`src/rtl/spi_frame_tx_if.sv`:
```
// rtl/spi_frame_tx_if.sv - filter-bank sample bus feeding the SPI frame transmitter
interface spi_frame_tx_if #(
  parameter int DATA_W = 16,
  parameter int NUM_CH = 2
);
  logic [NUM_CH*DATA_W-1:0] ch_data;
  logic [NUM_CH-1:0]        ch_valid;

  modport master (output ch_data, output ch_valid);
  modport slave  (input  ch_data, input  ch_valid);
endinterface

```
`src/rtl/spi_frame_tx.sv`:
```
// rtl/spi_frame_tx.sv - multi-channel framed SPI slave transmitter (mode 0) for filter outputs
// Optional CRC-8 trailer byte: define SPI_FRAME_CRC_EN
module spi_frame_tx #(
  parameter int   DATA_W   = 16,
  parameter int   NUM_CH   = 2,
  parameter logic IDLE_BIT = 1'b1
) (
  input  logic          clk,
  input  logic          rst,
  spi_frame_tx_if.slave ch,
  input  logic          rpi_sck,
  input  logic          rpi_cs,
  output logic          rpi_miso,
  output logic          busy,
  output logic          frame_done,
  output logic          overrun
);

  localparam int BODY_BITS = 8 + NUM_CH * DATA_W;
`ifdef SPI_FRAME_CRC_EN
  localparam int CRC_BITS = 8;
`else
  localparam int CRC_BITS = 0;
`endif
  localparam int FRAME_BITS = BODY_BITS + CRC_BITS;
  localparam int CNT_W      = $clog2(FRAME_BITS + 1);

  typedef enum logic [1:0] {
    ST_IDLE  = 2'd0,
    ST_SHIFT = 2'd1,
    ST_DRAIN = 2'd2
  } state_t;

  state_t state_q, state_d;

  logic [1:0] sck_sync_q;
  logic       sck_prev_q;
  logic [1:0] cs_sync_q;
  logic       cs_prev_q;

  logic [NUM_CH*DATA_W-1:0] hold_q;
  logic [NUM_CH-1:0]        fresh_q, fresh_d;
  logic [NUM_CH-1:0]        sent_mask_q;
  logic                     overrun_q, overrun_d;
  logic [FRAME_BITS-1:0]    shreg_q, shreg_d;
  logic [BODY_BITS-1:0]     body_d;
  logic [FRAME_BITS-1:0]    frame_d;
  logic [CNT_W-1:0]         bit_cnt_q;
  logic                     miso_q;
  logic                     frame_done_q;

  logic sck_rise, sck_fall, cs_rise, cs_fall;
  logic snap, abort, done, last_rise, ov_hit;

  // Edge detection runs on the second synchroniser stage against a one-cycle-old copy.
  assign sck_rise = ~sck_prev_q &  sck_sync_q[1];
  assign sck_fall =  sck_prev_q & ~sck_sync_q[1];
  assign cs_rise  = ~cs_prev_q  &  cs_sync_q[1];
  assign cs_fall  =  cs_prev_q  & ~cs_sync_q[1];

  assign snap      = (state_q == ST_IDLE)  && cs_fall;
  assign abort     = (state_q == ST_SHIFT) && cs_rise;
  assign done      = (state_q == ST_DRAIN) && cs_rise;
  assign last_rise = (state_q == ST_SHIFT) && sck_rise && (bit_cnt_q == CNT_W'(FRAME_BITS - 1));

  // A re-strobe of a still-fresh channel is an overrun, except in the snapshot cycle
  // where the pending sample is being consumed by the frame.
  assign ov_hit = (|(ch.ch_valid & fresh_q)) && !snap;

`ifdef SPI_FRAME_CRC_EN
  function automatic logic [7:0] crc8(input logic [BODY_BITS-1:0] d);
    logic [7:0] c;
    c = 8'h00;
    for (int k = BODY_BITS - 1; k >= 0; k--) begin
      if (c[7] ^ d[k]) c = {c[6:0], 1'b0} ^ 8'h07;
      else             c = {c[6:0], 1'b0};
    end
    return c;
  endfunction
`endif

  // Two-flop synchronisers plus edge-detect history for the asynchronous SPI pins.
  always_ff @(posedge clk) begin
    if (rst) begin
      sck_sync_q <= 2'b00;
      sck_prev_q <= 1'b0;
      cs_sync_q  <= 2'b11;
      cs_prev_q  <= 1'b1;
    end else begin
      sck_sync_q <= {sck_sync_q[0], rpi_sck};
      sck_prev_q <= sck_sync_q[1];
      cs_sync_q  <= {cs_sync_q[0], rpi_cs};
      cs_prev_q  <= cs_sync_q[1];
    end
  end

  // Frame state register.
  always_ff @(posedge clk) begin
    if (rst) state_q <= ST_IDLE;
    else     state_q <= state_d;
  end

  // Next-state: CS fall starts a frame, last SCK rise drains, CS rise ends or aborts.
  always_comb begin
    state_d = state_q;
    case (state_q)
      ST_IDLE: begin
        if (cs_fall) state_d = ST_SHIFT;
      end
      ST_SHIFT: begin
        if (cs_rise)        state_d = ST_IDLE;
        else if (last_rise) state_d = ST_DRAIN;
      end
      ST_DRAIN: begin
        if (cs_rise) state_d = ST_IDLE;
      end
      default: state_d = ST_IDLE;
    endcase
  end

  // Holding registers always take new samples; the snapshot reads the pre-update value.
  always_ff @(posedge clk) begin
    if (rst) begin
      hold_q <= '0;
    end else begin
      for (int i = 0; i < NUM_CH; i++) begin
        if (ch.ch_valid[i]) hold_q[i*DATA_W +: DATA_W] <= ch.ch_data[i*DATA_W +: DATA_W];
      end
    end
  end

  // Freshness and sticky overrun bookkeeping; an abort hands the sent channels back.
  always_comb begin
    fresh_d = fresh_q;
    if (snap)  fresh_d = '0;
    if (abort) fresh_d = fresh_d | sent_mask_q;
    fresh_d = fresh_d | ch.ch_valid;

    overrun_d = overrun_q;
    if (done)   overrun_d = 1'b0;
    if (ov_hit) overrun_d = 1'b1;
  end

  // Freshness, overrun and sent-mask registers.
  always_ff @(posedge clk) begin
    if (rst) begin
      fresh_q     <= '0;
      overrun_q   <= 1'b0;
      sent_mask_q <= '0;
    end else begin
      fresh_q   <= fresh_d;
      overrun_q <= overrun_d;
      if (snap) sent_mask_q <= fresh_q;
    end
  end

  // Frame image: header {overrun, pad, fresh mask}, then ch0 .. ch(NUM_CH-1), optional CRC.
  always_comb begin
    body_d = '0;
    body_d[BODY_BITS-1]          = overrun_q;
    body_d[BODY_BITS-8 +: NUM_CH] = fresh_q;
    for (int i = 0; i < NUM_CH; i++) begin
      body_d[BODY_BITS-9-i*DATA_W -: DATA_W] = hold_q[i*DATA_W +: DATA_W];
    end
`ifdef SPI_FRAME_CRC_EN
    frame_d = {body_d, crc8(body_d)};
`else
    frame_d = body_d;
`endif
  end

  // Shift register loads at snapshot and advances on each SCK fall while shifting.
  always_comb begin
    shreg_d = shreg_q;
    if (snap) begin
      shreg_d = frame_d;
    end else if ((state_q == ST_SHIFT) && sck_fall) begin
      shreg_d = {shreg_q[FRAME_BITS-2:0], IDLE_BIT};
    end
  end

  // Shift register, rising-edge bit counter and registered MISO driver.
  always_ff @(posedge clk) begin
    if (rst) begin
      shreg_q   <= '0;
      bit_cnt_q <= '0;
      miso_q    <= IDLE_BIT;
    end else begin
      shreg_q <= shreg_d;
      if (snap)                                     bit_cnt_q <= '0;
      else if ((state_q == ST_SHIFT) && sck_rise)   bit_cnt_q <= bit_cnt_q + 1'b1;
      miso_q <= (state_d == ST_SHIFT) ? shreg_d[FRAME_BITS-1] : IDLE_BIT;
    end
  end

  // Completion pulse, only for frames that reached the drain state.
  always_ff @(posedge clk) begin
    if (rst) frame_done_q <= 1'b0;
    else     frame_done_q <= done;
  end

  assign rpi_miso   = miso_q;
  assign busy       = (state_q != ST_IDLE);
  assign frame_done = frame_done_q;
  assign overrun    = overrun_q;

endmodule
```
`src/flat_wrapper.sv`:
```
// flat-port wrapper written by rule: the top's interface ports become plain ports
module spi_frame_tx_flat 
#(
  parameter int   DATA_W   = 16,
  parameter int   NUM_CH   = 2,
  parameter logic IDLE_BIT = 1'b1
)
  (clk, rst, rpi_sck, rpi_cs, rpi_miso, busy, frame_done, overrun, ch_ch_data, ch_ch_valid);
  spi_frame_tx_if #(.DATA_W(DATA_W), .NUM_CH(NUM_CH)) ch_i ();
  input  logic clk;
  input  logic rst;
  input  logic rpi_sck;
  input  logic rpi_cs;
  output logic rpi_miso;
  output logic busy;
  output logic frame_done;
  output logic overrun;
  input wire logic [$bits(ch_i.ch_data)-1:0] ch_ch_data;
  input wire logic [$bits(ch_i.ch_valid)-1:0] ch_ch_valid;
  assign ch_i.ch_data = ch_ch_data;
  assign ch_i.ch_valid = ch_ch_valid;
  spi_frame_tx #(.DATA_W(DATA_W), .NUM_CH(NUM_CH), .IDLE_BIT(IDLE_BIT)) u_core (.clk(clk), .rst(rst), .ch(ch_i), .rpi_sck(rpi_sck), .rpi_cs(rpi_cs), .rpi_miso(rpi_miso), .busy(busy), .frame_done(frame_done), .overrun(overrun));
endmodule
```
`config.mk`:
```
export PLATFORM = ihp-sg13g2
export DESIGN_NAME = spi_frame_tx_flat
export DESIGN_NICKNAME = d
export VERILOG_FILES = /design/src/rtl/spi_frame_tx_if.sv /design/src/rtl/spi_frame_tx.sv /design/src/flat_wrapper.sv
export SDC_FILE = /design/constraint.sdc
export NUM_CORES = 1
export LEC_CHECK = 0
export BUFFER_PORTS_ARGS = -buffer_cell sg13g2_buf_2
export CORE_MARGIN = 25
export CORE_UTILIZATION = 35
export CTS_CLUSTER_DIAMETER = 100
export DETAILED_ROUTE_END_ITERATION = 16
export HOLD_SLACK_MARGIN = 0.03
export PLACE_DENSITY = 0.58
export SLEW_MARGIN = 20
export SYNTH_ARGS = -nofsm -noshare
export SYNTH_HDL_FRONTEND = slang
export SYNTH_SLANG_ARGS = --single-unit
export TNS_END_PERCENT = 1
```
`constraint.sdc`:
```
create_clock -name clk -period 2.32 [get_ports clk]
set_clock_uncertainty 0.05 [all_clocks]
set_input_delay 0.232 -clock clk [delete_from_list [all_inputs] [get_ports clk]]
set_output_delay 0.232 -clock clk [all_outputs]
set_load 0.005 [all_outputs]
```
`ihp-sg13g2_excerpts/config.mk`:
```
# Some lines of ihp-sg13g2/config.mk
# The design's config.mk overrides what is set with ?=.
export DONT_USE_CELLS += \
sg13g2_lgcp_1 \
sg13g2_sighold \
sg13g2_slgcp_1 \
sg13g2_dfrbp_2
export IO_PLACER_V ?= Metal2
export IO_PLACER_H ?= Metal3
export MIN_ROUTING_LAYER    ?= Metal2
export MAX_ROUTING_LAYER    ?= Metal5
```
`ihp-sg13g2_excerpts/tech.lef`:
```
# Some lines of ihp-sg13g2/lef/sg13g2_tech.lef
LAYER Metal2
  TYPE ROUTING ;
  DIRECTION VERTICAL ;
  PITCH 0.48 ;
  WIDTH 0.20 ;
END Metal2
LAYER Metal3
  TYPE ROUTING ;
  DIRECTION HORIZONTAL ;
  PITCH 0.42 ;
  WIDTH 0.20 ;
END Metal3
LAYER Metal4
  TYPE ROUTING ;
  DIRECTION VERTICAL ;
  PITCH 0.48 ;
  WIDTH 0.20 ;
END Metal4
LAYER Metal5
  TYPE ROUTING ;
  DIRECTION HORIZONTAL ;
  PITCH 0.42 ;
  WIDTH 0.20 ;
END Metal5
# Some lines of ihp-sg13g2/lef/sg13g2_stdcell.lef
SITE CoreSite
  CLASS CORE ;
  SIZE 0.48 BY 3.78 ;
END CoreSite
```
`ihp-sg13g2_excerpts/setRC.tcl`:
```
# Some lines of ihp-sg13g2/setRC.tcl
# kohm/um and pF/um, for estimates until the routed wires are extracted.
set_layer_rc -layer Metal2 -resistance 2.53519E-03 -capacitance 1.69121E-04
set_layer_rc -layer Metal3 -resistance 1.54329E-03 -capacitance 1.82832E-04
set_layer_rc -layer Metal4 -resistance 6.31424E-04 -capacitance 1.66454E-04
set_layer_rc -layer Metal5 -resistance 6.84051E-04 -capacitance 8.57431E-05
set_wire_rc -signal -resistance 2.07259E-03 -capacitance 1.73072E-04
set_wire_rc -clock -resistance 2.48603E-03 -capacitance 1.44812E-04
```
`ihp-sg13g2_excerpts/cells.lib`:
```
/* Excerpt of the cell library that the flow read, with its values unchanged. Cells: for some kinds
   of gate, the type with the most total area after synthesis (run 1). It also covers part of the
   worst setup path after layout (run 1). Some of that path's arcs have their delay table, with only
   the index points near the path's slews and loads. Of an arc's conditions, only those that set its
   delay on the path are kept. Further tables are examples, with their first few index points only.
   Other cells, attributes and tables are omitted. */
/* ihp-sg13g2/lib/sg13g2_stdcell_typ_1p20V_25C.lib */
library (sg13g2_stdcell_typ_1p20V_25C) {
  delay_model : table_lookup;
  capacitive_load_unit (1,pf);
  leakage_power_unit : "1pW";
  time_unit : "1ns";
  voltage_unit : "1V";
  nom_temperature : 25;
  nom_voltage : 1.2;
  operating_conditions (sg13g2_stdcell_typ_1p20V_25C) {
    process : 1;
    temperature : 25;
    voltage : 1.2;
  }
  lu_table_template (TIMING_DELAY_7x7ds1) {
    variable_1 : input_net_transition;
    variable_2 : total_output_net_capacitance;
  }
  power_lut_template (passive_POWER_7x1ds1) {
    variable_1 : input_transition_time;
  }
  cell (sg13g2_a21oi_1) {
    area : 9.072;
    cell_leakage_power : 114.477;
    pin (Y) {
      direction : "output";
      function : "!((A1*A2)+B1)";
      timing () {
        related_pin : "A1";
        timing_sense : negative_unate;
        timing_type : combinational;
        cell_rise (TIMING_DELAY_7x7ds1) {
          index_1 ("0.0186, 0.0966");
          index_2 ("0.001, 0.0234, 0.039");
          values ( \
            "0.0469102, 0.178703, 0.268736", \
            "0.0726478, 0.211162, 0.301619" \
          );
        }
      }
    }
    pin (A1) {
      direction : "input";
      capacitance : 0.00301392;
    }
    pin (A2) {
      direction : "input";
      capacitance : 0.00304949;
    }
    pin (B1) {
      direction : "input";
      capacitance : 0.00287829;
    }
  }
  cell (sg13g2_a22oi_1) {
    area : 10.8486;
    pin (Y) {
      direction : "output";
      function : "!((A1*A2)+(B1*B2))";
      timing () {
        related_pin : "B1";
        timing_sense : negative_unate;
        timing_type : combinational;
        when : "(A1 * !A2)";
        cell_fall (TIMING_DELAY_7x7ds1) {
          index_1 ("0.0186, 0.0966, 0.174");
          index_2 ("0.001, 0.0234");
          values ( \
            "0.0392895, 0.132523", \
            "0.0650739, 0.169775", \
            "0.0807496, 0.201356" \
          );
        }
      }
    }
    pin (A1) {
      direction : "input";
      capacitance : 0.00310361;
    }
    pin (A2) {
      direction : "input";
      capacitance : 0.00309569;
    }
    pin (B1) {
      direction : "input";
      capacitance : 0.00303787;
    }
    pin (B2) {
      direction : "input";
      capacitance : 0.00301539;
    }
  }
  cell (sg13g2_buf_1) {
    area : 7.2576;
    cell_leakage_power : 110.317;
    pin (X) {
      direction : "output";
      function : "A";
      timing () {
        related_pin : "A";
        timing_sense : positive_unate;
        timing_type : combinational;
        cell_rise (TIMING_DELAY_7x7ds1) {
          index_1 ("0.0966, 0.174, 0.3294, 0.6408");
          index_2 ("0.0234, 0.039, 0.0648");
          values ( \
            "0.149228, 0.192875, 0.26469", \
            "0.170779, 0.214343, 0.286279", \
            "0.202704, 0.246186, 0.317797", \
            "0.249008, 0.292117, 0.363637" \
          );
        }
      }
    }
    pin (A) {
      direction : "input";
      capacitance : 0.00226339;
    }
  }
  cell (sg13g2_dfrbpq_1) {
    area : 48.9888;
    cell_leakage_power : 510.516;
    pin (Q) {
      direction : "output";
      function : "IQ";
      timing () {
        related_pin : "CLK";
        timing_sense : non_unate;
        timing_type : rising_edge;
        cell_fall (TIMING_DELAY_7x7ds1) {
          index_1 ("0.0186, 0.0966");
          index_2 ("0.001, 0.0234, 0.039");
          values ( \
            "0.154285, 0.209118, 0.243731", \
            "0.191894, 0.246853, 0.281603" \
          );
        }
      }
    }
    pin (CLK) {
      direction : "input";
      capacitance : 0.00276968;
      internal_power () {
        rise_power (passive_POWER_7x1ds1) {
          index_1 ("0.0186, 0.0966, 0.174");
          values ( \
            "0.0110468, 0.0106605, 0.0106869" \
          );
        }
      }
    }
    pin (D) {
      direction : "input";
      capacitance : 0.00141962;
    }
    pin (RESET_B) {
      direction : "input";
      capacitance : 0.00508666;
    }
    ff (IQ,IQN) {
      clear : "RESET_B'";
      clocked_on : "CLK";
      next_state : "D";
    }
  }
  cell (sg13g2_nand2_1) {
    area : 7.2576;
    cell_leakage_power : 81.2456;
    pin (Y) {
      direction : "output";
      function : "!(A*B)";
    }
    pin (A) {
      direction : "input";
      capacitance : 0.00288593;
    }
    pin (B) {
      direction : "input";
      capacitance : 0.00297812;
    }
  }
  cell (sg13g2_nand2b_2) {
    area : 14.5152;
    pin (Y) {
      direction : "output";
      function : "!(!A_N*B)";
      timing () {
        related_pin : "A_N";
        timing_sense : positive_unate;
        timing_type : combinational;
        cell_fall (TIMING_DELAY_7x7ds1) {
          index_1 ("0.0186, 0.0966");
          index_2 ("0.001, 0.0468");
          values ( \
            "0.0842136, 0.188233", \
            "0.122387, 0.226631" \
          );
        }
      }
    }
    pin (A_N) {
      direction : "input";
      capacitance : 0.00219968;
    }
    pin (B) {
      direction : "input";
      capacitance : 0.00561566;
    }
  }
  cell (sg13g2_nor2_1) {
    area : 7.2576;
    cell_leakage_power : 82.9235;
    pin (Y) {
      direction : "output";
      function : "!(A+B)";
    }
    pin (A) {
      direction : "input";
      capacitance : 0.00304068;
    }
    pin (B) {
      direction : "input";
      capacitance : 0.00291906;
    }
  }
  cell (sg13g2_nor3_2) {
    area : 16.3296;
    pin (Y) {
      direction : "output";
      function : "!(A+B+C)";
      timing () {
        related_pin : "C";
        timing_sense : negative_unate;
        timing_type : combinational;
        cell_rise (TIMING_DELAY_7x7ds1) {
          index_1 ("0.0186, 0.0966, 0.174");
          index_2 ("0.001, 0.0468");
          values ( \
            "0.0462979, 0.253526", \
            "0.0695274, 0.282839", \
            "0.0837911, 0.313448" \
          );
        }
      }
    }
    pin (A) {
      direction : "input";
      capacitance : 0.00575969;
    }
    pin (B) {
      direction : "input";
      capacitance : 0.0057518;
    }
    pin (C) {
      direction : "input";
      capacitance : 0.00557185;
    }
  }
}
```
Word-level counts from Yosys, hierarchy flattened
Cells that the tools add are included.
{ "classes": {"n_addsub": 1, "mul": 0, "n_div": 0, "order_cmp": 0, "eq_ne": 4, "shift": 0, "mux": 11, "bitwise": 12, "reduce_logical": 15} }
{ "ops": {"columns": ["operator", "count"], "rows": [
  ["$mux 40", 2],
  ["$mux 2", 6],
  ["$logic_and 1x1->1", 7],
  ["$add 6x1->6 const B", 1],
  ["$eq 6x6->1 const B", 1],
  ["$pmux 2 s3", 1],
  ["$reduce_bool 2->1", 3],
  ["$reduce_or 2->1", 3],
  ["$not 1->1", 5],
  ["$and 1x1->1", 4],
  ["$eq 2x1->1 const B", 2],
  ["$or 2x2->2", 2],
  ["$and 2x2->2", 1],
  ["$eq 2x2->1 const B", 1],
  ["$logic_not 2->1", 1],
  ["$mux 1", 2],
  ["$logic_not 1->1", 1]
]} }
{ "totals": {"regBits": 93, "latchBits": 0, "ram_bits": 0, "rom_bits": 0, "input_bits": 38, "elab_cells": 59, "n_memories": 0} }

Depth between registers and ports, before layout
Gate-level depths: netlist (run 1).
{ "logic_depth": {"ltp_word": 10, "mapped_depth": 7, "ltp_nobuf": 5} }

Worst setup path after synthesis (run 1)
Ideal clock, no wire load.
{ "synth_path": {"kind": "register to register", "startpoint": "reg u_core.state_q[1]", "endpoint": "reg u_core.miso_q, in the netlist u_core.rpi_miso", "setup_time_ns": 0.119, "t_arrival_ns": 0.870, "required_ns": 2.151, "path_slack_ns": 1.281, "path_stages_with_launch": 7, "n_path_buf": 1, "synth_period_minus_slack_ns": 1.039, "path_cell_list": "dfrbpq_1 nand2b_2 nor3_2 buf_4 mux2_1 mux2_1 a21o_1"} }
{ "synth_via": {"elab_chain_cells": 9, "word_cells_on_any_way": 17} }
{ "synth_rtl": {"columns": ["item", "line", "text"], "rows": [
  ["from (decl)", "spi_frame_tx.sv:34", "state_t state_q, state_d;"],
  ["from (signal assigned)", "spi_frame_tx.sv:100", "else state_q <= state_d;"],
  ["$eq 2x1->1", "spi_frame_tx.sv:64, spi_frame_tx.sv:106, spi_frame_tx.sv:177", null],
  ["$logic_and 1x1->1 (2 in series)", "spi_frame_tx.sv:64", "assign last_rise = (state_q == ST_SHIFT) && sck_rise && (bit_cnt_q == CNT_W'(FRAME_BITS - 1));"],
  ["$mux 2", "spi_frame_tx.sv:112", "else if (last_rise) state_d = ST_DRAIN;"],
  ["$mux 2", "spi_frame_tx.sv:111", "if (cs_rise) state_d = ST_IDLE;"],
  ["$pmux 2 s3", "spi_frame_tx.sv:106", "case (state_q)"],
  ["$eq 2x1->1", "spi_frame_tx.sv:192", "miso_q <= (state_d == ST_SHIFT) ? shreg_d[FRAME_BITS-1] : IDLE_BIT;"],
  ["$not 1->1 (no line)", null, null],
  ["$reduce_or 2->1 (no line)", null, null],
  ["to (signal assigned)", "spi_frame_tx.sv:192", null],
  ["to (decl)", "spi_frame_tx.sv:49", "logic miso_q;"]
]} }
Several ways; a longest one is shown, not always the timed one. The select of a mux whose other input is x is not followed.
A chain may end at the register's enable or synchronous reset.

Worst setup path in the final report (run 1)
{ "layout_path": {"startpoint": "reg u_core.state_q[1]", "endpoint": "reg u_core.shreg_q[31]"} }
{ "layout_via": {"elab_chain_cells": 3, "word_cells_on_any_way": 6} }
{ "layout_rtl": {"columns": ["item", "line", "text"], "rows": [
  ["$eq 2x1->1 or $logic_not 2->1 (tied branches)", "spi_frame_tx.sv:177, spi_frame_tx.sv:61", null],
  ["$logic_and 1x1->1, on equally long branches", "spi_frame_tx.sv:177, spi_frame_tx.sv:61", null],
  ["$reduce_bool 2->1 (no line) or $mux 40 (tied branches)", null, null],
  ["to (signal assigned)", "spi_frame_tx.sv:189", "shreg_q <= shreg_d;"],
  ["to (decl)", "spi_frame_tx.sv:45", "logic [FRAME_BITS-1:0] shreg_q, shreg_d;"]
]} }
Several ways; a longest one is shown, not always the timed one.

Use of the excerpt's cells after synthesis (run 1)
{ "synth_cells_by_type": {"columns": ["lib_cell", "count", "area_um2"], "rows": [
  ["dfrbpq_1", 93, 4556.0],
  ["a21oi_1", 73, 662.3],
  ["nand2_1", 79, 573.4],
  ["a22oi_1", 34, 368.9],
  ["buf_1", 18, 130.6],
  ["nor2_1", 16, 116.1],
  ["nor3_2", 3, 49.0],
  ["nand2b_2", 1, 14.5],
  ["other types (20)", 88, 959.8],
  ["total", 405, 7430.5]
]} }

Worst setup path after layout (run 1), arc by arc
With extracted wires. A load is pins plus wire; the timer also models wire resistance, so a delay can differ from the table's value at that load.
{ "layout_path_start": {"kind": "register to register", "launch_clock_arrival_ns": 0.2990} }
{ "layout_arcs": {"columns": ["lib_cell", "pins", "edges", "wire_delay_in_ns", "in_slew_ns", "load_pF", "cell_delay_ns"], "rows": [
  ["dfrbpq_1", "CLK to Q", "rise to fall", 0.0000, 0.0279, 0.0137, 0.1898],
  ["nand2b_2", "A_N to Y", "fall to fall", 0.0000, 0.0502, 0.0216, 0.1463],
  ["nor3_2", "C to Y", "fall to rise", 0.0002, 0.0816, 0.0295, 0.1968],
  ["buf_1", "A to X", "rise to rise", 0.0005, 0.2156, 0.0386, 0.2212],
  ["buf_1", "A to X", "rise to rise", 0.0006, 0.1630, 0.0351, 0.2000],
  ["buf_1", "A to X", "rise to rise", 0.0003, 0.1487, 0.0402, 0.2103],
  ["a22oi_1", "B1 to Y", "rise to fall", 0.0005, 0.1693, 0.0066, 0.1097],
  ["a21oi_1", "A1 to Y", "fall to rise", 0.0001, 0.0794, 0.0024, 0.0755]
]} }
{ "layout_path_end": {"t_arrival_ns": 1.6509, "required_ns": 2.4404, "path_slack_ns": 0.7896} }

==> key figures, run 1 <==
Synth
  – Compound-cell area share of the yosys netlist: 0.146
  – Synthesized flop and latch total: slightly above 90
  – Simple-gate area share of the yosys netlist: 0.173
  – Sequential element share of the synthesized area: 0.613
  – Mapped Avg Cell Area: 18.4 um^2
  – Synth warn: 1
  – Xor/xnor share of the synthesized area: 0.0117
  – Mux share of post-synthesis cell area: 0.00733
  – Largest family of logic cells by synthesized area: simple AND/OR/NAND/NOR gates
  – Synthesized area: 7430 um^2
  – Mapped Cells: 405
  – Synth cell types: 28

Global routing
  – Number of global-route vias before repair: 3146
  – Initial antenna violation count: 0
  – Aggregate global routing overflow: 0
  – Largest net degree at the start of global routing: 17
  – GR Util All Layers: 0.0435
  – First-pass GRT wire length: 19.4 mm

Drt
  – Vias: 3028
  – Antenna viol nets, final: 0
  – WL final: roughly 12 mm
  – Pre-Repair DR Iteration Count: 4
  – Metal2 WL: 6.53 mm
  – Routed Metal3 length: between 5 and 6 mm
  – Vias per cell: around 5.3
  – DR WL Metal4: 150 um
  – # DRC: 0
  – DR iter-0 viols: 100
  – WL/cell: between 20 and 25 um

Place
  – DP HPWL: 9.24 mm
  – Placed insts: approximately 540
  – Final Wtd Congestion: 0.474
  – IO Port Bufs: 41

Power and ir drop
  – Leakage: 761 nW
  – Maximum vdd drop: 0.0321 V
  – Power per Cell Area: between 400 and 500 nW/um^2
  – Tot Pwr: 3.89 mW

Critical path
  – Crit path buffers/inverters: 3
  – Worst path required time: ~2.4 ns
  – CP dominant cell by count: buf_1
  – Worst EP arrival: 1.65 ns
  – CP cell instances: nand2b_2 -> nor3_2 -> buf_1 -> buf_1 -> buf_1 -> a22oi_1 -> a21oi_1
  – Critical path's top delay family: buffers and inverters
  – Crit path max fanout: 8
  – Worst path slowest cell: buf_1
  – Crit end category: register
  – Startpoint types: register
  – Setup Crit Path Kind: reg -> reg
  – Slowest stage delay, CP: 0.22 ns

Die
  – Tap Cells: 0
  – Die Span X: roughly 200 um
  – Core footprint: roughly 21000 um^2
  – IO Pins: 42
  – Full die area: 38300 um^2
  – Num rows: 38
  – Effective utilization at floorplan: 0.357
  – Die Height: 196 um

Worst hold path
  – Worst Hold Class: in -> reg

Timing
  – Worst Tran Pin Value: 0.241 ns
  – Worst rel slew slack: 0.904
  – Final hold viol count: 0
  – RSZ-0062 raised after global routing: false
  – Max-fanout violation count: 1
  – Final period util: 0.660
  – Final min period: 1.53 ns
  – Final setup fails: 0
  – Max Clk Rate: 653 MHz
  – Final Slew Violations: 0
  – TNS Setup: 0 ns

Clock network
  – Hold Buf Count CTS: 1
  – Max H-tree Level: 4
  – Worst-Skew Late Latency: 0.30 ns
  – CTS root buffer: buf_8
  – Clk buf depth: 2
  – Clock transition at path regs: 0.03 ns
  – TritonCTS clock tree: done
  – Setup Fix Bufs, Post-CTS: 0
  – Post-CTS sizing: 0
  – Total CTS buffers: 17
  – Sink Count: between 90 and 100

Job
  – Max Cap Viol: 0

Finish
  – Final #Nets: a little over 600
  – Multi-input logic area: 2510 um^2
  – Filler cells: 1258
  – Reg area: 4560 um^2
  – Area Overhead vs Synth: 25.6%
  – Antenna diodes: 0
  – Fin cells: 574
  – Most frequent cells in the layout: dfrbpq_1, tiehi, nand2_1
  – Layout cell share with drive strength beyond 1: 0.110

Run status
  – Failing checks: fanout limit
  – Status: finished, violations left
[flip-flops by register name, summed over array words and instances (netlist names)]
register / count
u_core.cs_sync_q: 2
u_core.overrun: 1
u_core.shreg_q: 40
u_core.frame_done: 1
u_core.cs_prev_q: 1
u_core.bit_cnt_q: 6
u_core.rpi_miso: 1
u_core.sck_prev_q: 1
u_core.fresh_q: 2
u_core.sck_sync_q: 2
u_core.sent_mask_q: 2
u_core.state_q: 2
u_core.hold_q: 32
[path summary, 6_finish.rpt]
check / slack, ns / startpoint / depth (start not counted) / end
worst max-delay path: 0.79 / u_core.state_q[1] / 7 / u_core.shreg_q[31]
worst min register to register: 0.23 / u_core.sck_sync_q[0] / 1 / u_core.sck_sync_q[1]
worst min-delay path: 0.06 / ch_ch_data[6] / 3 / u_core.hold_q[6]
worst max register to register: 0.79 / u_core.state_q[1] / 7 / u_core.shreg_q[31]
[tightest hold or removal path, delay by kind of cell]
kind / cells / cell delay, ns
compound gates: 1 / 0.05
buf+inv: 1 / 0.06
simple gates: 1 / 0.03
[layer usage]
| metal | share of wire | GRT usage | vias to the layer above |
|---|---|---|---|
| Metal3 | 0.45 | 0.0731 | 22 |
| Metal5 | 0 | 0 | - |
| Metal2 | 0.53 | 0.104 | 1312 |
| Metal1 | - | - | 1692 |
| Metal4 | 0.012 | 0 | 2 |
[final cells by class]
class                           count  share of cell area
Multi-Input combinational cell    276               0.269
Tie cell                           93              0.0723
Clock inverter                      3             0.00175
Sequential cell                    93               0.488
Timing Repair Buffer               88              0.0861
Inverter                            4             0.00233
Clock buffer                       17              0.0803
[through the flow]
step	area (um^2)	hold WS [ns]	worst slack, ns	util
global route	9340	0.0318	0.632	0.448
detailed placement	8410	0.223	0.790	0.404
CTS	9190	0.0383	0.787	0.441
global placement	8410	0.223	0.892	0.404
floorplan	8100	0.196	1.28	-
finish	9340	0.0648	0.790	0.448
[power by group]
part	internal, mW	switching, mW
registers	2.22	0.0186
logic	0.0645	0.0816
clock network	1.03	0.470
total	3.32	0.570
[cell families (layout without fill, tap and decap cells)]
logic type / count (synthesis) / after routing
mux: 3 / 3
compound gates: 111 / 111
simple gates: 156 / 156
buf+inv: 35 / 112
xor+xnor: 6 / 6
other cells: 1 / 93
flops: 93 / 93
[synth_stat cells]
| cell | n | share of area |
|---|---|---|
| xnor2_1 | 2 | 0.0039 |
| tiehi | 1 | 0.00098 |
| nor3_1 | 1 | 0.0012 |
| buf_8 | 5 | 0.016 |
| nor3_2 | 3 | 0.0066 |
| nor2b_1 | 4 | 0.0049 |
| nor2_1 | 16 | 0.016 |
| nand3b_1 | 1 | 0.0017 |
| buf_1 | 18 | 0.018 |
| nand2b_1 | 39 | 0.048 |
| mux2_1 | 3 | 0.0073 |
| xor2_1 | 4 | 0.0078 |
| a221oi_1 | 3 | 0.0059 |
| or3_1 | 1 | 0.0017 |
| buf_2 | 6 | 0.0073 |
| nor2_2 | 1 | 0.0015 |
| a21oi_1 | 73 | 0.089 |
| nand2b_2 | 1 | 0.0020 |
| nand4_1 | 3 | 0.0044 |
| or2_1 | 4 | 0.0049 |
| buf_4 | 2 | 0.0039 |
| nand2_1 | 79 | 0.077 |
| inv_1 | 4 | 0.0029 |
| a22oi_1 | 34 | 0.050 |
| nand3_1 | 2 | 0.0024 |
| a21o_1 | 1 | 0.0017 |
| and2_1 | 1 | 0.0012 |
| dfrbpq_1 | 93 | 0.61 |
Note: power is estimated with default switching activity, not from simulation.
==> inputs of run 2 (changes only) <==
- PLACE_DENSITY: 0.58 -> 0.6
- clock period: 2.32 -> 1.4 ns (I/O delays scaled with it)
==> run 2 against run 1 <==
The run still ends with fanout limit unresolved. Maximum frequency increased by 23%. Global-route usage rose by 0.18 points. Non-clock buffer count rose by 33. Die area did not move. Setup slack worse by 0.63 ns. Register-to-register slack worse by 0.63 ns. Clock power increased by 66%. Flip-flop and latch count unchanged. Count of clock-buffer cells in the layout unchanged. Critical path depth down 1. Power grew 67%. Sequential power rose by 66%.
==> key figures, run 2 (synthesized netlist as in run 1, its figures left out) <==
Global routing
  – Largest net degree at the start of global routing: 17 (unchanged)
  – Layer with the highest usage: Metal2 (unchanged)
  – Initial antenna violation count: 0 (unchanged)
  – GR Util All Layers: 0.0453 (was 0.0435)
  – Number of global-route vias before repair: 3412 (was 3146)
  – Metal3 capacity usage during global routing: 0.0759 (was 0.0731)
  – Grt Metal2 use: 0.109 (was 0.104)
  – Metal4 Track Usage GR: 0 (unchanged)
  – First-pass GRT wire length: 20.3 mm (was 19.4 mm)
  – Aggregate global routing overflow: 0 (unchanged)

Finish
  – Filler cells: 1221 (was 1258)
  – Finished Core Util: 0.474 (was 0.448)
  – Number of flip-flops in the largest register: 40 (unchanged)
  – Final cell area excluding filler cells: 9860 um^2 (was 9340 um^2)
  – Area Overhead vs Synth: 32.7% (was 25.6%)
  – Largest registers: u_core.shreg_q (40), u_core.hold_q (32), u_core.bit_cnt_q (6) (unchanged)
  – Antenna diodes: 0 (unchanged)
  – Final #Nets: 644 (was 611)
  – Biggest register: u_core.shreg_q (unchanged)
  – Layout cell share with drive strength beyond 1: 0.115 (was 0.110)
  – Most frequent cells in the layout: dfrbpq_1, tiehi, nand2_1 (unchanged)

Power and ir drop
  – Power per Cell Area: 660 nW/um^2 (was 417 nW/um^2)
  – Leakage: 739 nW (was 761 nW)
  – Maximum vdd drop: 0.00538 V (was 0.0321 V)

Clock network
  – Worst-Skew Late Latency: 0.30 ns (about the same)
  – Total CTS buffers: 17 (unchanged)
  – Sink Count: 93 (unchanged)
  – Post-CTS sizing: 0 (unchanged)
  – Clock transition at path regs: 0.03 ns (about the same)
  – CTS root buffer: buf_8 (unchanged)
  – Max H-tree Level: 4 (unchanged)
  – Setup Fix Bufs, Post-CTS: 0 (unchanged)
  – Hold Buf Count CTS: 37 (was 1)
  – TritonCTS clock tree: done (unchanged)
  – Clk buf depth: 2 (unchanged)

Timing
  – Final min period: 1.24 ns (was 1.53 ns)
  – Final period util: 0.889 (was 0.660)
  – Worst Tran Pin Value: 0.188 ns (was 0.241 ns)
  – RSZ-0062 raised after global routing: false (unchanged)
  – Worst rel slew slack: 0.925 (was 0.904)
  – Final Slew Violations: 0 (unchanged)
  – Max Clk Rate: 804 MHz (was 653 MHz)
  – Max-fanout violation count: 1 (unchanged)
  – Final setup fails: 0 (unchanged)
  – Final worst slack: 0.156 ns (was 0.790 ns)
  – Hold WS: 0.0688 ns (was 0.0648 ns)
  – Final hold viol count: 0 (unchanged)
  – TNS Setup: 0 ns (unchanged)

Drt
  – # DRC: 0 (unchanged)
  – Antenna viol nets, final: 0 (unchanged)
  – Pre-Repair DR Iteration Count: 4 (unchanged)
  – Vias: 3172 (was 3028)
  – Vias per cell: 5.23 (was 5.28)
  – DR iter-0 viols: 109 (was 100)
  – WL/cell: 20.3 um (was 21.3 um)
  – WL final: 12.3 mm (was 12.2 mm)

Critical path
  – R2R depth: 6 (was 7)
  – R2r setup slk: 0.16 ns (was 0.79 ns)
  – Crit path max fanout: 8 (unchanged)
  – Startpoint types: register (unchanged)
  – Reg2Reg Capture Point: u_core.shreg_q[9] (was u_core.shreg_q[31])
  – Worst path required time: 1.51 ns (was 2.44 ns)
  – Worst setup path startpoint: u_core.state_q[0] (was u_core.state_q[1])
  – Crit end category: register (unchanged)
  – CP endpoint: u_core.shreg_q[9] (was u_core.shreg_q[31])
  – R2r startpoint: u_core.state_q[0] (was u_core.state_q[1])
  – Worst EP arrival: 1.36 ns (was 1.65 ns)
  – Setup Crit Path Kind: reg -> reg (unchanged)

Die
  – Die Span X: 196 um (unchanged)
  – Full die area: 38300 um^2 (unchanged)
  – Die Height: 196 um (unchanged)
  – Core footprint: 20800 um^2 (unchanged)
  – Tap Cells: 0 (unchanged)
  – IO Pins: 42 (unchanged)
  – Num rows: 38 (unchanged)
  – Effective utilization at floorplan: 0.357 (unchanged)

Place
  – Final Wtd Congestion: 0.468 (was 0.474)
  – DP HPWL: 9.32 mm (was 9.24 mm)
  – Place WS: 0.142 ns (was 0.790 ns)
  – Placed inst area: 8480 um^2 (was 8410 um^2)
  – IO Port Bufs: 41 (unchanged)

Run status
  – Failing checks: fanout limit (unchanged)
  – Status: finished, violations left (unchanged)

Job
  – Max Cap Viol: 0 (unchanged)

Worst hold path
  – Worst Hold Class: in -> reg (unchanged)
run 2: where the power goes:
group / internal [mW] / total, mW / switching (mW)
clock: 1.71 / 2.50 / 0.789
sequential: 3.68 / 3.71 / 0.0312
combinational: 0.153 / 0.293 / 0.140
run 2: through the flow:
step                      instances  power, mW
final                           607       6.51
after global routing            607       6.71
after CTS                       606       6.56
after detailed placement        549       3.97
after global placement          549       3.97
after floorplan                 497       3.89
run 2: area by class of cell:
| class | instances | area (um^2) | share of cell area |
|---|---|---|---|
| clock buffer | 17 | 749 | 0.0760 |
| inverter | 4 | 21.8 | 0.00221 |
| sequential | 93 | 4560 | 0.462 |
| tie | 93 | 675 | 0.0684 |
| clock inverter | 3 | 16.3 | 0.00166 |
| multi-input combinational | 276 | 2510 | 0.255 |
| timing repair buffer | 121 | 1330 | 0.135 |
run 2: per-layer routing:
metal / routed length, um / vias to the layer above
Metal4: 184 / 0
Metal2: 6520 / 1368
Metal5: 0 / -
Metal1: - / 1763
Metal3: 5640 / 41
run 2: worst min-delay path by stage:
stage | start | to | slack [ns] | depth (start not counted)
6_report | ch_ch_valid[1] | u_core.hold_q[19] | 0.07 | 3
5_1_grt | ch_ch_valid[1] | u_core.hold_q[23] | 0.07 | 3
4_1_cts | ch_ch_valid[0] | u_core.hold_q[12] | 0.04 | 3
3_5_place_dp | u_core.sck_sync_q[0] | u_core.sck_sync_q[1] | 0.23 | 1
3_3_place_gp | u_core.cs_sync_q[0] | u_core.cs_sync_q[1] | 0.23 | 1
2_1_floorplan | rpi_sck | u_core.sck_sync_q[0] | 0.18 | 1
run 2: worst max-delay path, cell delays in order, from the launching register on:
cell and delay [ns]:
dfrbpq_1 0.20, or2_1 0.15, nor3_2 0.10, buf_1 0.21, buf_1 0.21, a22oi_1 0.12
a21oi_1 0.08
==> inputs of run 3 (changes only) <==
- PLACE_DENSITY: 0.6 -> 0.58
- clock period: 1.4 -> 1.3 ns (I/O delays scaled with it)
==> run 3 against run 2 <==
Maximum frequency up 4.3%. Non-clock buffer count up 2. Critical path type unchanged. The run still ends with fanout limit unresolved. Largest cell class unchanged. Count of clock-buffer cells in the layout unchanged.
==> key figures, run 3 (synthesized netlist as in run 1, its figures left out) <==
Drt
  – Vias per cell: 5.16 (was 5.23)
  – Vias: 3140 (was 3172)
  – WL final: 12.3 mm (about the same)
  – DR iter-0 viols: 117 (was 109)
  – # DRC: 0 (unchanged)
  – Pre-Repair DR Iteration Count: 4 (unchanged)
  – WL/cell: 20.2 um (was 20.3 um)
  – Antenna viol nets, final: 0 (unchanged)

Critical path
  – Setup Crit Path Kind: reg -> reg (unchanged)
  – R2R depth: 6 (unchanged)
  – R2r setup slk: 0.11 ns (was 0.16 ns)
  – Crit path max fanout: 8 (unchanged)
  – Worst EP arrival: 1.30 ns (was 1.36 ns)
  – Crit end category: register (unchanged)
  – Worst path required time: 1.41 ns (was 1.51 ns)
  – Startpoint types: register (unchanged)

Die
  – Die Span X: 196 um (unchanged)
  – Die Height: 196 um (unchanged)
  – IO Pins: 42 (unchanged)
  – Effective utilization at floorplan: 0.357 (unchanged)
  – Tap Cells: 0 (unchanged)
  – Num rows: 38 (unchanged)
  – Core footprint: 20800 um^2 (unchanged)
  – Full die area: 38300 um^2 (unchanged)

Place
  – DP HPWL: 9.31 mm (was 9.32 mm)
  – Place WS: 0.0423 ns (was 0.142 ns)
  – Final Wtd Congestion: 0.472 (was 0.468)
  – Placed insts: 553 (was 549)
  – IO Port Bufs: 41 (unchanged)

Finish
  – Largest registers: u_core.shreg_q (40), u_core.hold_q (32), u_core.bit_cnt_q (6) (unchanged)
  – Number of flip-flops in the largest register: 40 (unchanged)
  – Antenna diodes: 0 (unchanged)
  – Area Overhead vs Synth: 32.6% (was 32.7%)
  – Most frequent cells in the layout: dfrbpq_1, tiehi, nand2_1 (unchanged)
  – Layout cell share with drive strength beyond 1: 0.123 (was 0.115)
  – Final #Nets: 646 (was 644)
  – Finished Core Util: 0.473 (was 0.474)
  – Fin cells: 609 (was 607)
  – Biggest register: u_core.shreg_q (unchanged)

Power and ir drop
  – Power per Cell Area: 710 nW/um^2 (was 660 nW/um^2)
  – Tot Pwr: 7.00 mW (was 6.51 mW)
  – Leakage: 745 nW (was 739 nW)
  – Maximum vdd drop: 0.00871 V (was 0.00538 V)

Timing
  – Worst Tran Pin Value: 0.215 ns (was 0.188 ns)
  – Final min period: 1.19 ns (was 1.24 ns)
  – Hold WS: 0.0794 ns (was 0.0688 ns)
  – Max-fanout violation count: 1 (unchanged)
  – Final setup fails: 0 (unchanged)
  – Final period util: 0.917 (was 0.889)
  – Final Slew Violations: 0 (unchanged)
  – Final worst slack: 0.107 ns (was 0.156 ns)
  – Worst rel slew slack: 0.914 (was 0.925)
  – RSZ-0062 raised after global routing: true (was false)
  – Max Clk Rate: 839 MHz (was 804 MHz)
  – Final hold viol count: 0 (unchanged)

Run status
  – Failing checks: fanout limit (unchanged)
  – Status: finished, violations left (unchanged)

Job
  – Max Cap Viol: 0 (unchanged)

Clock network
  – Setup Fix Bufs, Post-CTS: 0 (unchanged)
  – Sink Count: 93 (unchanged)
  – Max H-tree Level: 4 (unchanged)
  – Clock transition at path regs: 0.03 ns (about the same)
  – CTS root buffer: buf_8 (unchanged)
  – Worst-Skew Late Latency: 0.29 ns (was 0.30 ns)
  – Total CTS buffers: 17 (unchanged)
  – TritonCTS clock tree: done (unchanged)
  – Clk buf depth: 2 (unchanged)

Worst hold path
  – Worst Hold Class: in -> reg (unchanged)
  – Hold Crit Depth: 3 (unchanged)

Global routing
  – GR Util All Layers: 0.0452 (was 0.0453)
  – Number of global-route vias before repair: 3330 (was 3412)
  – Largest net degree at the start of global routing: 17 (unchanged)
  – Initial antenna violation count: 0 (unchanged)
  – Aggregate global routing overflow: 0 (unchanged)
  – First-pass GRT wire length: 20.4 mm (was 20.3 mm)
## run 3: final timing paths
kind,from,end
worst min-delay path,ch_ch_valid[0],u_core.hold_q[10]
worst max register to register,u_core.state_q[0],u_core.shreg_q[2]
worst max-delay path,u_core.state_q[0],u_core.shreg_q[2]
worst min register to register,u_core.sck_sync_q[0],u_core.sck_sync_q[1]
## run 3: routing by layer
| metal | part of all wire | global-route usage | vias up | routed length [um] |
|---|---|---|---|---|
| Metal1 | - | - | 1764 | - |
| Metal2 | 0.53 | 0.111 | 1347 | 6540 |
| Metal3 | 0.45 | 0.0736 | 29 | 5550 |
| Metal4 | 0.016 | 0 | 0 | 200 |
| Metal5 | 0 | 0 | - | 0 |
## run 3: timing repair
action / CTS / global route
resized for setup: 0 / 7
hold endpoints to repair: 34 / 0
hold buffers: 36 / 0
setup endpoints to repair: 0 / 21
## run 3: per-stage QoR
stage	TNS [ns]	instance area [um^2]
finish	0	9850
global route	-0.00198	9850
CTS	0	9840
detailed placement	0	8480
global placement	0	8480
floorplan	0	8100
## run 3: layout make-up
cell class | instances | area, um^2
clock buffer | 17 | 749
clock inverter | 3 | 16.3
fill | 1217 | 11000
inverter | 4 | 21.8
multi-input combinational | 276 | 2510
sequential | 93 | 4560
tie | 93 | 675
timing repair buffer | 123 | 1320
## run 3: where the power goes
part / switching [mW] / total (mW) / internal [mW]
clock network: 0.844 / 2.69 / 1.85
registers: 0.0323 / 3.99 / 3.96
logic: 0.151 / 0.314 / 0.163
total: 1.03 / 7.00 / 5.97
## run 3: critical path, stage by stage, from the launching register on
cell      delay [ns]
dfrbpq_1        0.21
or2_1           0.15
nor3_2          0.15
buf_4           0.18
buf_2           0.13
a22oi_1         0.09
a21oi_1         0.09
